$ cat config.mk
export PLATFORM = ihp-sg13g2
export DESIGN_NAME = e1_tdm_mux
export DESIGN_NICKNAME = d
export VERILOG_FILES = /design/src/rtl/e1_tdm_mux.sv
export SDC_FILE = /design/constraint.sdc
export NUM_CORES = 1
export LEC_CHECK = 0
export BUFFER_PORTS_ARGS = -buffer_cell sg13g2_buf_2
export CAP_MARGIN = 40
export CORE_ASPECT_RATIO = 1.75
export CORE_MARGIN = 20
export CORE_UTILIZATION = 25
export DETAILED_ROUTE_END_ITERATION = 8
export PLACE_DENSITY = 0.39
export SETUP_SLACK_MARGIN = 0.02
export SYNTH_ARGS = -nofsm -noshare
export SYNTH_HDL_FRONTEND = slang
export SYNTH_SLANG_ARGS = --single-unit
$ cat constraint.sdc
create_clock -name clk -period 1.8 [get_ports clk]
set_input_delay 0.45 -clock clk [delete_from_list [all_inputs] [get_ports clk]]
set_output_delay 0.45 -clock clk [all_outputs]
set_load 0.1 [all_outputs]
$ cat src/rtl/e1_tdm_mux.sv
// E1 TDM multiplexer: NCH per-channel byte FIFOs served round-robin, one slot per clock.
// Optional sticky overflow status (ovfclr/ovfsta) is built when E1_TDM_MUX_OVF_STAT_EN is defined.
module e1_tdm_mux #(
    parameter int WID   = 8,
    parameter int NCH   = 21,
    parameter int CHB   = 5,
    parameter int DEPTH = 4
) (
    input  logic               clk,
    input  logic               rstn,
    input  logic [NCH*WID-1:0] di,
    input  logic [NCH-1:0]     vld,
`ifdef E1_TDM_MUX_OVF_STAT_EN
    input  logic [NCH-1:0]     ovfclr,
    output logic [NCH-1:0]     ovfsta,
`endif
    output logic [CHB-1:0]     oid,
    output logic [WID-1:0]     dout,
    output logic               dovld,
    output logic [NCH-1:0]     full,
    output logic [NCH-1:0]     ovf
);

    localparam int PW = $clog2(DEPTH);
    localparam int CW = PW + 1;

    logic [CHB-1:0] chcnt_q, chcnt_d;
    logic [PW-1:0]  wptr_q [NCH];
    logic [PW-1:0]  wptr_d [NCH];
    logic [PW-1:0]  rptr_q [NCH];
    logic [PW-1:0]  rptr_d [NCH];
    logic [CW-1:0]  cnt_q  [NCH];
    logic [CW-1:0]  cnt_d  [NCH];
    logic [WID-1:0] mem_q  [NCH][DEPTH];

    logic [NCH-1:0] push_s;
    logic [NCH-1:0] pop_s;
    logic [NCH-1:0] full_q, full_d;
    logic [NCH-1:0] ovf_q, ovf_d;
    logic [CHB-1:0] oid_q, oid_d;
    logic [WID-1:0] dout_q, dout_d;
    logic [WID-1:0] rdata_s;
    logic           dovld_q, dovld_d;

    // Per-channel push/pop decisions; pop uses the pre-push count so a byte never bypasses its FIFO.
    always_comb begin
        push_s  = '0;
        pop_s   = '0;
        ovf_d   = '0;
        full_d  = '0;
        rdata_s = '0;
        for (int c = 0; c < NCH; c++) begin
            wptr_d[c] = wptr_q[c];
            rptr_d[c] = rptr_q[c];
            cnt_d[c]  = cnt_q[c];
            if ((chcnt_q == CHB'(c)) && (cnt_q[c] != '0)) begin
                pop_s[c] = 1'b1;
                rdata_s  = mem_q[c][rptr_q[c]];
            end else begin
                pop_s[c] = 1'b0;
            end
            if (vld[c] && ((cnt_q[c] != CW'(DEPTH)) || pop_s[c])) begin
                push_s[c] = 1'b1;
            end else begin
                push_s[c] = 1'b0;
            end
            ovf_d[c] = vld[c] & ~push_s[c];
            if (push_s[c]) begin
                wptr_d[c] = wptr_q[c] + PW'(1);
            end else begin
                wptr_d[c] = wptr_q[c];
            end
            if (pop_s[c]) begin
                rptr_d[c] = rptr_q[c] + PW'(1);
            end else begin
                rptr_d[c] = rptr_q[c];
            end
            case ({push_s[c], pop_s[c]})
                2'b10:   cnt_d[c] = cnt_q[c] + CW'(1);
                2'b01:   cnt_d[c] = cnt_q[c] - CW'(1);
                default: cnt_d[c] = cnt_q[c];
            endcase
            full_d[c] = (cnt_d[c] == CW'(DEPTH));
        end
    end

    // Slot counter and registered slot result; dout holds its last byte on idle slots.
    always_comb begin
        if (chcnt_q == CHB'(NCH - 1)) begin
            chcnt_d = '0;
        end else begin
            chcnt_d = chcnt_q + CHB'(1);
        end
        oid_d   = chcnt_q;
        dovld_d = |pop_s;
        if (|pop_s) begin
            dout_d = rdata_s;
        end else begin
            dout_d = dout_q;
        end
    end

    // FIFO storage carries no reset; unread entries are never observable.
    always_ff @(posedge clk) begin
        for (int c = 0; c < NCH; c++) begin
            if (push_s[c]) begin
                mem_q[c][wptr_q[c]] <= di[c*WID +: WID];
            end
        end
    end

    // Control state and output registers.
    always_ff @(posedge clk or negedge rstn) begin
        if (!rstn) begin
            chcnt_q <= '0;
            oid_q   <= '0;
            dout_q  <= '0;
            dovld_q <= 1'b0;
            full_q  <= '0;
            ovf_q   <= '0;
            for (int c = 0; c < NCH; c++) begin
                wptr_q[c] <= '0;
                rptr_q[c] <= '0;
                cnt_q[c]  <= '0;
            end
        end else begin
            chcnt_q <= chcnt_d;
            oid_q   <= oid_d;
            dout_q  <= dout_d;
            dovld_q <= dovld_d;
            full_q  <= full_d;
            ovf_q   <= ovf_d;
            for (int c = 0; c < NCH; c++) begin
                wptr_q[c] <= wptr_d[c];
                rptr_q[c] <= rptr_d[c];
                cnt_q[c]  <= cnt_d[c];
            end
        end
    end

    assign oid   = oid_q;
    assign dout  = dout_q;
    assign dovld = dovld_q;
    assign full  = full_q;
    assign ovf   = ovf_q;

`ifdef E1_TDM_MUX_OVF_STAT_EN
    logic [NCH-1:0] ovfsta_q, ovfsta_d;

    // Sticky overflow: a new drop in the same cycle as a clear keeps the bit set.
    always_comb begin
        ovfsta_d = ovf_d | (ovfsta_q & ~ovfclr);
    end

    // Sticky overflow register.
    always_ff @(posedge clk or negedge rstn) begin
        if (!rstn) begin
            ovfsta_q <= '0;
        end else begin
            ovfsta_q <= ovfsta_d;
        end
    end

    assign ovfsta = ovfsta_q;
`endif

endmodule

# Word level (Yosys, flattened, before mapping)
# Memories as Yosys holds them, arrays and structs flattened.
# Cells that the tools add are included.
# classes
reduce_logical	107
bitwise	84
n_mux	232
eq_ne	104
add_sub_neg	85
magnitude_cmp	63
# ops
cell	count
$mux W32	21
$mux W8	84
$bmux W8 S2	21
$demux W8 S2	21
$ge A3 B3 Y1 const B	42
$not A2 Y3	42
$pmux W3 S2	21
$add A2 B1 Y2 const B	42
$add A3 B1 Y3 const B	21
$eq A3 B3 Y1 const B	21
$logic_and A1 B1 Y1	63
$lt A3 B1 Y1 const B	21
$mux W1	63
$ne A3 B3 Y1 const B	21
$reduce_bool A3 Y1	21
$sub A3 B1 Y3 const B	21
$eq A2 B1 Y1 const B	21
$eq A2 B2 Y1 const B	21
$eq A5 B4 Y1 const B	8
$eq A5 B5 Y1 const B	5
$and A1 B1 Y1	21
$logic_or A1 B1 Y1	21
$not A1 Y1	21
$reduce_or A21 Y1	1
other kinds (6)	10
# word_totals
output_inout_bits	56
word_cells	745
inputBits	191
n_memories	1
ram_bits	672
ff_bits	208
# memory_table
memory	depth	word_bits	read_ports	rd_ports_with_merged_regs	wr	line_no	source
mem_q	21	32	21	0	21	34	logic [WID-1:0] mem_q [NCH][DEPTH];

# Depth between registers and ports, before layout
# Gate-level depths: netlist of the first run.
# depth
word_depth	25
ltp_mapped	12
depth_no_buf	6

# Least setup slack after synthesis of the first run
# No wires, ideal clock.
# synth_path
kind	flip-flop to flip-flop
from	register cnt_q[57] (netlist bit)
to	register dout_q[0] (netlist: dout[0])
t_required_ns	1.674
synth_period_minus_slack_ns	1.471
setup_time_ns	0.126
arrival_time_ns	1.345
setup_slack_ns	0.329
n_path_buf	4
stages_incl_launch_ff	11
path_cell_list	dfrbpq_1 buf_2 or3_1 buf_1 and4_1 buf_4 nor4_1 nand4_1 nor4_2 buf_8 mux2_1
# synth_via
elab_chain_cells	22
elab_cells_between_ends	24
cone_classes	21 x mux; 3 x reduce/logical
# synth_rtl
element	line_no	source
start, declared	32	logic [CW-1:0] cnt_q [NCH];
start signal, assigned by index	136	cnt_q[c] <= cnt_d[c];
$reduce_bool A3 Y1 *	56	if ((chcnt_q == CHB'(c)) && (cnt_q[c] != '0)) begin
$logic_and A1 B1 Y1 *	56	
$mux W8 (20 in series)	56	
end signal, assigned	129	dout_q <= dout_d;
end, declared	41	logic [WID-1:0] dout_q, dout_d;
# Mark *: on every way between the ends. The rest lies on a longest branch, timed or not.
# A chain may end at the register's enable or synchronous reset.

# Worst setup path in the final report of the first run
# layout_path
from	register cnt_q[24] (netlist bit)
to	register dout_q[1] (netlist: dout[1])
# layout_via
elab_chain_cells	11
elab_cells_between_ends	13
cone_classes	10 x mux; 3 x reduce/logical
# layout_rtl
element	line_no
$reduce_bool A3 Y1 *	56
$logic_and A1 B1 Y1 *	56
$mux W8 (9 in series)	56
# Marks and branches as above.

==> run metrics, run 1 <==
reg2reg path depth 7; die height roughly 760 microns; FP Rows 190; Mapped Area 74,400 sq um; routed length per instance 44.6 microns; cell accounting for the most synthesized area dfrbpq_1; fin area 89,000 sq um; leading register cell type out of synthesis dfrbpq_1; hold_buf cts 0; max cap viols 0; outcome finished, violations left; total gr overflow 0; Hold EP mem_q[0][250]$_DFFE_PP_; Pint roughly 62 mW; most frequent cell after synthesis dfrbpq_1; fin. max-slew vios 0; switching part of the total 0.244; Worst R2R Setup Slack approximately 0.008 ns; synth warn 2; violated checks max-fanout violations; Metal3 global-route usage 0.109; worst-path cell with the longest stage delay nand4_1; worst hold path type in2reg; register area share after synthesis 0.580; fraction of layout cells with a size suffix above 1 0.158; CP Cell Sequence or3_2 -> and3_2 -> buf_8 -> a22oi_1 -> nand4_1 -> or4_1 -> mux2_1; R2R Path Start cnt_q[24]$_DFF_PN0_; clk sinks 880; clock power share 0.201; GR Util Metal4 0; critical path class reg2reg; Reg-to-Reg End dout[1]$_DFFE_PN0P_; Synth Area per Inst 24.6 sq um; clock network latency to the later pin of the worst-skew pair ~0.4 ns; critical path capture point type flip-flop; final hold violation count 0; Synth top area share 0.580; vias in the first global route 27,300; peak supply drop 18,800 uV; Routed Antenna Nets 0; core footprint 296,000 sq um; Metal2 Resource Use GR 0.171; Clk pin slew, worst setup/hold paths roughly 0.03 ns; startpoint types flip-flop; synthesized flop and latch total 880; synth cell count leaders 880 x dfrbpq_1, 702 x mux2_1, 204 x buf_1; hpwl dp 145,000 microns; Leakage 13,500 nW; # Taps 0; clk_skew 0.0212 ns; WP data required 2.06 ns; largest net degree at the start of global routing 17; Mapped Cells about 3,000; hold_sp di[58]; Seq pwr share 0.532; H-Tree Level Count 4; Slew headroom 0.858; Gate power share 0.267; final net count about 4,300; GP Congestion 0.485; net switching power 20.0 mW; Clock Root Buffer buf_16; RSZ-0062 raised after global routing true; Distinct cells, synth 34; drt drc 0; initial DRC count 1,137; Clock Path Buffers 3; initial antenna violation count 6; Slew @ Worst Pin about 0.36 ns; vias per cell 6.02; synthesis-to-finish area growth 19.7%; crit-path max cell delay 0.39 ns; initial core utilization 0.251; GR Util All Layers 0.0687; I/O Buffers 246; top cells by area, synth dfrbpq_1 58%, mux2_1 17%, mux4_1 8.6%; minimum clock period 1.79 ns; TritonCTS clock tree done; final WL about 180,000 microns; GR peak layer Metal2; Final Non-Filler Cells approximately 4,100; period utilization 0.995; Final Setup Violations 0; critical path arrival around 2 ns; Num CTS Buffers 127; num ports 247; FMAX 558 MHz; Buf/Inv on CP 1; Via Count 24,900; DIE WIDTH approximately 450 microns; PD cells approximately 900 nW/um^2; # placed instances 3,959; die area 345,000 sq um; max-fanout violation count 1; worst hold stages 2; Max FO, Critical Path 2; First-pass DRT Iterations 6; Top Family by Delay on Critical Path simple AND/OR/NAND/NOR gates; Post-Place Cell Area approximately 82,000 sq um; first-pass GRT wire length ~250,000 microns; Crit. path cell count 7
-- per-layer routing --
layer	routed length, microns	share of wire
Metal2	102000	0.55
Metal3	81000	0.44
Metal4	1480	0.0080
Metal5	72	0.00039
-- power groups by stage --
stage	Clock [mW]	Sequential (mW)	Combinational, mW
floorplan	0	42.5	15.7
global placement	0	44.0	22.1
detailed placement	0	44.0	22.2
CTS	16.9	43.8	22.4
global route	17.6	44.6	23.9
finish	16.5	43.7	22.0
-- layout make-up --
type / count / area [sq um]
multi-input cells: 1719 / 28000
flip-flops and latches: 880 / 43100
fillers: 19100 / 207000
clock buffers: 129 / 5850
diodes: 2 / 10.9
repair buffers: 649 / 6710
inverters: 81 / 441
tie cells: 672 / 4880
-- worst reg2reg max path, delay by kind of cell (launching register included) --
family | cells | stage delay (ns)
compound gates | 1 | 0.28
mux | 1 | 0.11
flops | 1 | 0.17
simple gates | 4 | 1.03
buf+inv | 1 | 0.08
-- how the worst max path moves through the flow --
stage,slack (ns),to,start
floorplan,0.33,dout[0]$_DFFE_PN0P_,cnt_q[57]$_DFF_PN0_
CTS,-0.08,dout[1]$_DFFE_PN0P_,cnt_q[50]$_DFF_PN0_
global placement,-0.35,dout[1]$_DFFE_PN0P_,cnt_q[26]$_DFF_PN0_
finish,0.008,dout[1]$_DFFE_PN0P_,cnt_q[24]$_DFF_PN0_
global route,-0.13,dout[1]$_DFFE_PN0P_,cnt_q[24]$_DFF_PN0_
detailed placement,-0.37,dout[1]$_DFFE_PN0P_,cnt_q[26]$_DFF_PN0_
-- logic make-up after synthesis --
| family | Yosys count | share of synthesized area |
|---|---|---|
| AO/OA/AOI/OAI | 202 | 0.0271 |
| XOR/XNOR | 131 | 0.0256 |
| buffers and inverters | 429 | 0.0459 |
| flip-flops | 880 | 0.580 |
| multiplexers | 870 | 0.257 |
| other | 1 | 0.0000976 |
| AND/OR/NAND/NOR | 516 | 0.0645 |
-- timing repair --
action	CTS	global route
setup endpoints to repair	101	221
pin swaps	26	40
cloned	0	0
gates resized for setup	46	64
endpoints found under the hold margin	0	0
setup buffers	21	23
-- through the flow --
step / setup TNS [ns] / hold slack (ns) / setup slack, ns / total power, mW / util
2_1_floorplan: 0 / 0.195 / 0.329 / 58.3 / -
3_3_place_gp: -3.74 / 0.276 / -0.353 / 66.2 / 0.278
3_5_place_dp: -3.02 / 0.279 / -0.369 / 66.2 / 0.278
4_1_cts: -0.0927 / 0.112 / -0.0798 / 83.1 / 0.299
5_1_grt: -0.301 / 0.0653 / -0.126 / 86.1 / 0.301
6_report: 0 / 0.273 / 0.00814 / 82.2 / 0.301
-- registers in the layout (all words and copies together) (netlist names) --
register	flops
rptr_q	42
chcnt_q	5
dout	8
wptr_q	42
oid	5
ovf	21
full	21
cnt_q	63
dovld	1
mem_q	672
-- cell usage in the layout, fill, tap and decap left out, drive strengths merged --
cell type,count
a21o,1
a21oi,26
a221oi,3
a22oi,94
and2,11
and3,11
and4,7
antennanp,2
buf,778
dfrbpq,880
inv,81
mux2,702
mux4,168
nand2,79
nand2b,52
nand3,39
nand3b,6
nand4,27
nor2,80
nor2b,29
nor3,95
nor4,15
o21ai,78
or2,43
or3,15
or4,7
tiehi,672
xnor2,103
xor2,28
No activity file was read; power rests on OpenSTA's default activity.
==> run 2, diff against run 1 <==
==> constraint.sdc (replaced) <==
create_clock -name clk -period 2.1 [get_ports clk]
set_input_delay 0.525 -clock clk [delete_from_list [all_inputs] [get_ports clk]]
set_output_delay 0.525 -clock clk [all_outputs]
set_load 0.1 [all_outputs]
==> run metrics, run 2 (synthesis gave the netlist of run 1 again) <==
outcome finished, violations left; violated checks max-fanout violations; first-pass GRT wire length 252,000 microns (-0.36%); PD cells 799 nW/um^2 (-13%); Num CTS Buffers 127 (unchanged); Leakage 13,600 nW (+0.84%); Final WS setup 0.129 ns (+0.121 ns); H-Tree Level Count 4 (unchanged); final net count 4,207 (-2.6%); Clock Root Buffer buf_16; most frequent cells in the layout 874 x dfrbpq_1, 702 x mux2_1, 672 x tiehi; clock network latency to the later pin of the worst-skew pair 0.39 ns (about the same); fin. max-slew vios 0 (unchanged); max-fanout violation count 1 (unchanged); setup TNS 0 ns (unchanged); routed length per instance 45.7 microns (+2.5%); Clk pin slew, worst setup/hold paths 0.03 ns (about the same); Max FO, Critical Path 8 (+6); post-route Metal2 wirelength 100,000 microns (-1.4%); final WL 184,000 microns (-0.34%); I/O Buffers 246 (unchanged); vias in the first global route 27,000 (-1.3%); hpwl dp 145,000 microns (-0.17%); hold_buf cts 0 (unchanged); DR WL Metal4 1710 microns (+15%); total gr overflow 0 (unchanged); Seq pwr share 0.544 (+0.012); pre-CTS WS -0.198 ns (+0.171 ns); Clock Path Buffers 3 (unchanged); clk_skew 0.0254 ns (+0.00412 ns); Metal3 Wirelength 81,600 microns (+0.66%); Gate power share 0.253 (-0.014); worst hold path type reg2reg; startpoint types flip-flop; DIE WIDTH 452 microns (unchanged); critical path class reg2reg; hold_ws 0.251 ns (-0.0220 ns); peak supply drop 9290 uV (-51%); GR Util All Layers 0.0685 (-0.000224); period utilization 0.938 (-0.0571); critical path capture point type flip-flop; core footprint 296,000 sq um (unchanged); initial antenna violation count 10 (+4); Via Count 24,600 (-1.2%); num ports 247 (unchanged); clk sinks 880 (unchanged); RSZ-0062 raised after global routing false; synthesis-to-finish area growth 17.0%; Final Setup Violations 0 (unchanged); final hold violation count 0 (unchanged); fraction of layout cells with a size suffix above 1 0.130 (-0.0279); Routed Antenna Nets 0 (unchanged); net switching power 17.0 mW (-15%); # Taps 0 (unchanged); GP Congestion 0.488 (+0.60%); Slew @ Worst Pin 0.498 ns (+0.141 ns); initial core utilization 0.251 (unchanged); initial DRC count 1,203 (+5.8%); WP data required 2.37 ns (+0.31 ns); FMAX 507 MHz (-9.1%); largest net degree at the start of global routing 17 (unchanged); TritonCTS clock tree done; vias per cell 6.12 (+1.7%); die height 762 microns (unchanged); First-pass DRT Iterations 5 (-1); drt drc 0 (unchanged); max cap viols 0 (unchanged); critical path arrival 2.24 ns (+0.19 ns); switching part of the total 0.244 (about the same); max FFs per register 672 (unchanged); clock power share 0.204 (+0.003); commonest non-fill, non-tap cell in the layout dfrbpq_1; Pint 52.6 mW (-15%); FP Rows 190 (unchanged); minimum clock period 1.97 ns (+0.179 ns); die area 345,000 sq um (unchanged); Final Core Density 0.294 (-0.00677); Slew headroom 0.802 (-0.0564)
run 2: changes by cell type in the layout (fill, tap and decap cells not counted), moves of 13 or more:
| cell | change |
|---|---|
| dfrbpq_2 | -13 |
| buf_8 | -43 |
| buf_4 | -43 |
| buf_2 | -24 |
| dfrbpq_1 | +13 |
run 2: through the flow:
stage	cell area (sq um)	cells	power (mW)
after floorplan	79300	3700	50.0
after global placement	80800	3874	56.1
after detailed placement	80800	3874	56.1
after CTS	86800	4007	70.5
after global routing	87000	4016	72.9
final	87000	4017	69.6
run 2: power by group through the flow:
stage,clock (mW),combinational (mW),sequential (mW)
6_report,14.2,17.6,37.8
5_1_grt,15.0,19.2,38.6
4_1_cts,14.4,18.1,38.0
3_5_place_dp,0,17.9,38.1
3_3_place_gp,0,17.9,38.1
2_1_floorplan,0,13.5,36.5
run 2: routing by layer:
layer / up-vias / share of wire / track usage
Metal5: - / 0.00047 / 0
Metal4: 10 / 0.0093 / 0.000335
Metal3: 241 / 0.44 / 0.109
Metal2: 11400 / 0.55 / 0.169
Metal1: 12900 / - / -
run 2: worst paths after layout:
path / end / slack, ns / cells after the start / start
worst max register to register: dout[5]$_DFFE_PN0P_ / 0.13 / 9 / chcnt_q[2]$_DFF_PN0_
max in group asynchronous: rptr_q[23]$_DFFE_PN0P_ / 1.01 / 4 / rstn
worst max-delay path: dout[5]$_DFFE_PN0P_ / 0.13 / 9 / chcnt_q[2]$_DFF_PN0_
worst min register to register: oid[3]$_DFF_PN0_ / 0.25 / 0 / chcnt_q[3]$_DFF_PN0_
min in group asynchronous: ovf[7]$_DFF_PN0_ / 0.51 / 1 / rstn
worst min-delay path: oid[3]$_DFF_PN0_ / 0.25 / 0 / chcnt_q[3]$_DFF_PN0_
run 2: timing repair:
action	CTS	global route
gates resized for setup	19	39
setup buffers	4	9
hold endpoints to repair	0	0
pin swaps	9	16
setup endpoints to repair	17	272
run 2: area by class of cell:
type	count	area [sq um]
diodes	1	5.44
clock buffers	129	5850
fillers	19000	209000
inverters	81	441
multi-input cells	1719	28000
flip-flops and latches	880	43100
tie cells	672	4880
repair buffers	535	4790
run 2: critical path, stage by stage (launching register included):
cell and delay [ns]:
dfrbpq_1 0.22, or2_1 0.14, buf_2 0.14, nor3_1 0.30, buf_2 0.30, buf_1 0.26, a22oi_1 0.15, nand4_1 0.13
or3_1 0.12, mux2_1 0.09
==> run 3, diff against run 2 <==
--- a/config.mk
+++ b/config.mk
@@ -5,13 +5,14 @@
 export SDC_FILE = /design/constraint.sdc
 export NUM_CORES = 1
 export LEC_CHECK = 0
+export ABC_AREA = 1
 export BUFFER_PORTS_ARGS = -buffer_cell sg13g2_buf_2
 export CAP_MARGIN = 40
 export CORE_ASPECT_RATIO = 1.75
 export CORE_MARGIN = 20
-export CORE_UTILIZATION = 25
+export CORE_UTILIZATION = 40
 export DETAILED_ROUTE_END_ITERATION = 8
-export PLACE_DENSITY = 0.39
+export PLACE_DENSITY = 0.57
 export SETUP_SLACK_MARGIN = 0.02
 export SYNTH_ARGS = -nofsm -noshare
 export SYNTH_HDL_FRONTEND = slang
==> run metrics, run 3 <==
worst hold path type reg2reg; TritonCTS clock tree done; Reg-to-Reg End mem_q[2][93]$_DFFE_PP_; worst-path cell with the longest stage delay nor3_1; drt drc 0 (unchanged); Final Non-Filler Cells 6,510 (+62%); Final WS setup 0.176 ns (+0.0468 ns); synthesis-to-finish area growth 14.2%; hold_ws 0.267 ns (+0.0160 ns); most frequent cells in the layout 1,523 x nand2_1, 880 x dfrbpq_1, 738 x o21ai_1; FILL cells 12,300 (-35%); most frequent cell after synthesis nand2_1; GR Util All Layers 0.0966 (+0.0281); final net count 6,701 (+59%); hold_sp chcnt_q[3]$_DFF_PN0_; First-pass DRT Iterations 5 (unchanged); commonest non-fill, non-tap cell in the layout nand2_1; Seq pwr share 0.533 (-0.011); Metal3 Wirelength 71,600 microns (-12%); Leakage 7240 nW (-47%); largest net degree at the start of global routing 17 (unchanged); worst hold stages 0 (unchanged); net switching power 18.8 mW (+11%); Multi-input gate area 30,200 sq um (+7.9%); Final Setup Violations 0 (unchanged); synth cell count leaders 1,525 x nand2_1, 880 x dfrbpq_1, 738 x o21ai_1; Clock Path Buffers 3 (unchanged); die height 636 microns (-16%); hpwl dp 150,000 microns (+3.2%); total gr overflow 0 (unchanged); Slew @ Worst Pin 0.586 ns (+0.0888 ns); Clk pin slew, worst setup/hold paths 0.03 ns (about the same); Tot Pwr 67.3 mW (-3.2%); cell accounting for the most synthesized area dfrbpq_1; max FFs per register 672 (unchanged); clk_skew 0.0263 ns (+0.000943 ns); I/O Buffers 246 (unchanged); WP data required 2.34 ns (-0.03 ns); final WL 182,000 microns (-0.72%); Clock Root Buffer buf_16; Crit. path cell count 9 (unchanged); Buf/Inv on CP 3 (unchanged); Via Count 36,200 (+47%); Mapped Area 81,300 sq um (+9.3%); max cap viols 0 (unchanged); vias in the first global route 35,800 (+33%); Synth Area per Inst 14.9 sq um (-39%); Post-Place Cell Area 87,000 sq um (+7.6%); initial antenna violation count 1 (-9); num ports 247 (unchanged); vias per cell 5.56 (-9.2%); max-fanout violation count 1 (unchanged); initial core utilization 0.403 (+0.151); Synth top area share 0.530 (-0.0494); CP Cell Sequence inv_2 -> nor2_1 -> nand3_1 -> a21oi_2 -> inv_1 -> nor3_1 -> buf_2 -> nand2_1 -> o21ai_1; Routed Antenna Nets 0 (unchanged); synthesized flop and latch total 880 (unchanged); critical path launch point chcnt_q[1]$_DFF_PN0_; top cells by area, synth dfrbpq_1 53%, nand2_1 14%, o21ai_1 8.2%; RSZ-0062 raised after global routing false; startpoint types flip-flop; critical path capture point type flip-flop; Top Family by Delay on Critical Path simple AND/OR/NAND/NOR gates; Final Core Density 0.460 (+0.165); violated checks max-fanout violations; Pint 48.6 mW (-7.7%); period utilization 0.916 (-0.0223); clock network latency to the later pin of the worst-skew pair 0.38 ns (about the same); register area 43,100 sq um (about the same); pre-CTS WS 0.00480 ns (+0.202 ns); n_diodes 0 (-1); switching part of the total 0.279 (+0.0350); outcome finished, violations left; post-route Metal2 wirelength 104,000 microns (+3.3%); critical path arrival 2.17 ns (-0.07 ns); Distinct cells, synth 31 (-8.8%); core footprint 202,000 sq um (-32%); Gate power share 0.261 (+0.008); H-Tree Level Count 4 (unchanged); Max FO, Critical Path 8 (unchanged); routed length per instance 28.0 microns (-39%); Num CTS Buffers 127 (unchanged); synth warn 2 (unchanged); FP Rows 157 (-17%); die area 242,000 sq um (-30%); first-pass GRT wire length 267,000 microns (+6.0%); PD cells 725 nW/um^2 (-9.3%); DIE WIDTH 381 microns (-16%); Slew headroom 0.766 (-0.0354); Mapped Cells 5,445 (+80%); # Taps 0 (unchanged); Worst R2R Setup Slack 0.18 ns (+0.05 ns); FMAX 520 MHz (+2.4%); peak supply drop 29,400 uV (+220%); DR WL Metal4 7180 microns (+320%); clock power share 0.207 (+0.003); reg2reg path depth 9 (unchanged); setup TNS 0 ns (unchanged); clk sinks 880 (unchanged); GP Congestion 0.509 (+4.5%); minimum clock period 1.92 ns (-0.0468 ns); # placed instances 6,380 (+65%); final hold violation count 0 (unchanged); fin area 92,800 sq um (+6.7%); crit-path max cell delay 0.36 ns (+0.06 ns); leading register cell type out of synthesis dfrbpq_1; fraction of layout cells with a size suffix above 1 0.0799 (-0.0499); critical path class reg2reg; initial DRC count 1,978 (+64%); register area share after synthesis 0.530 (-0.0494); fin. max-slew vios 0 (unchanged); R2R Path Start chcnt_q[1]$_DFF_PN0_; Hold EP oid[3]$_DFF_PN0_
run 3: cell types whose count changed in the layout (fill, tap and decap cells not counted), moves of 41 or more:
cell,previous run,this run
or2_1,41,0
mux2_1,702,48
nand3_1,39,221
nor2_1,76,316
mux4_1,168,0
o21ai_1,78,738
a22oi_1,94,0
nand2_1,78,1523
nor3_1,85,31
inv_1,81,680
nand2b_1,48,203
a21oi_1,26,131
buf_1,187,324
run 3: final cells by class:
class,count,area share
multi-input cells,3523,0.325
clock buffers,129,0.0630
inverters,693,0.0409
tie cells,672,0.0525
repair buffers,613,0.0543
flip-flops and latches,880,0.464
run 3: logic make-up after synthesis:
| kind of cell | Yosys count | synth area share |
|---|---|---|
| mux | 48 | 0.0107 |
| flops | 880 | 0.530 |
| compound gates | 873 | 0.0977 |
| xor+xnor | 121 | 0.0216 |
| simple gates | 2481 | 0.241 |
| buf+inv | 1041 | 0.0991 |
| other cells | 1 | 0.0000892 |
run 3: power by group through the flow:
stage / combinational (mW) / clock (mW) / sequential [mW]
finish: 17.5 / 13.9 / 35.9
floorplan: 13.0 / 0 / 35.7
global placement: 17.3 / 0 / 36.0
detailed placement: 17.6 / 0 / 36.1
global route: 19.9 / 14.7 / 36.5
CTS: 17.7 / 14.1 / 35.9
run 3: how the worst max path moves through the flow:
stage | endpoint | slack (ns)
CTS | dout[7]$_DFFE_PN0P_ | 0.06
global route | dout[0]$_DFFE_PN0P_ | 0.05
floorplan | mem_q[2][61]$_DFFE_PP_ | 0.81
global placement | mem_q[2][142]$_DFFE_PP_ | 0.005
detailed placement | mem_q[2][142]$_DFFE_PP_ | 0.005
finish | mem_q[2][93]$_DFFE_PP_ | 0.18
run 3: repair_timing:
item	in CTS	in global routing
setup buffers	1	0
setup endpoints to repair	1	17
pin swaps	0	1
hold buffers	0	0
gates resized for setup	0	6
run 3: per-layer routing:
metal,track usage,part of all wire
Metal4,0.00232,0.039
Metal2,0.257,0.57
Metal5,0,0.000088
Metal3,0.138,0.39
run 3: worst register-to-register path: stages (launching register included):
cell and delay [ns]:
dfrbpq_1 0.28, inv_2 0.07, nor2_1 0.18, nand3_1 0.34
a21oi_2 0.15, inv_1 0.09, nor3_1 0.36, buf_2 0.23
nand2_1 0.07, o21ai_1 0.05
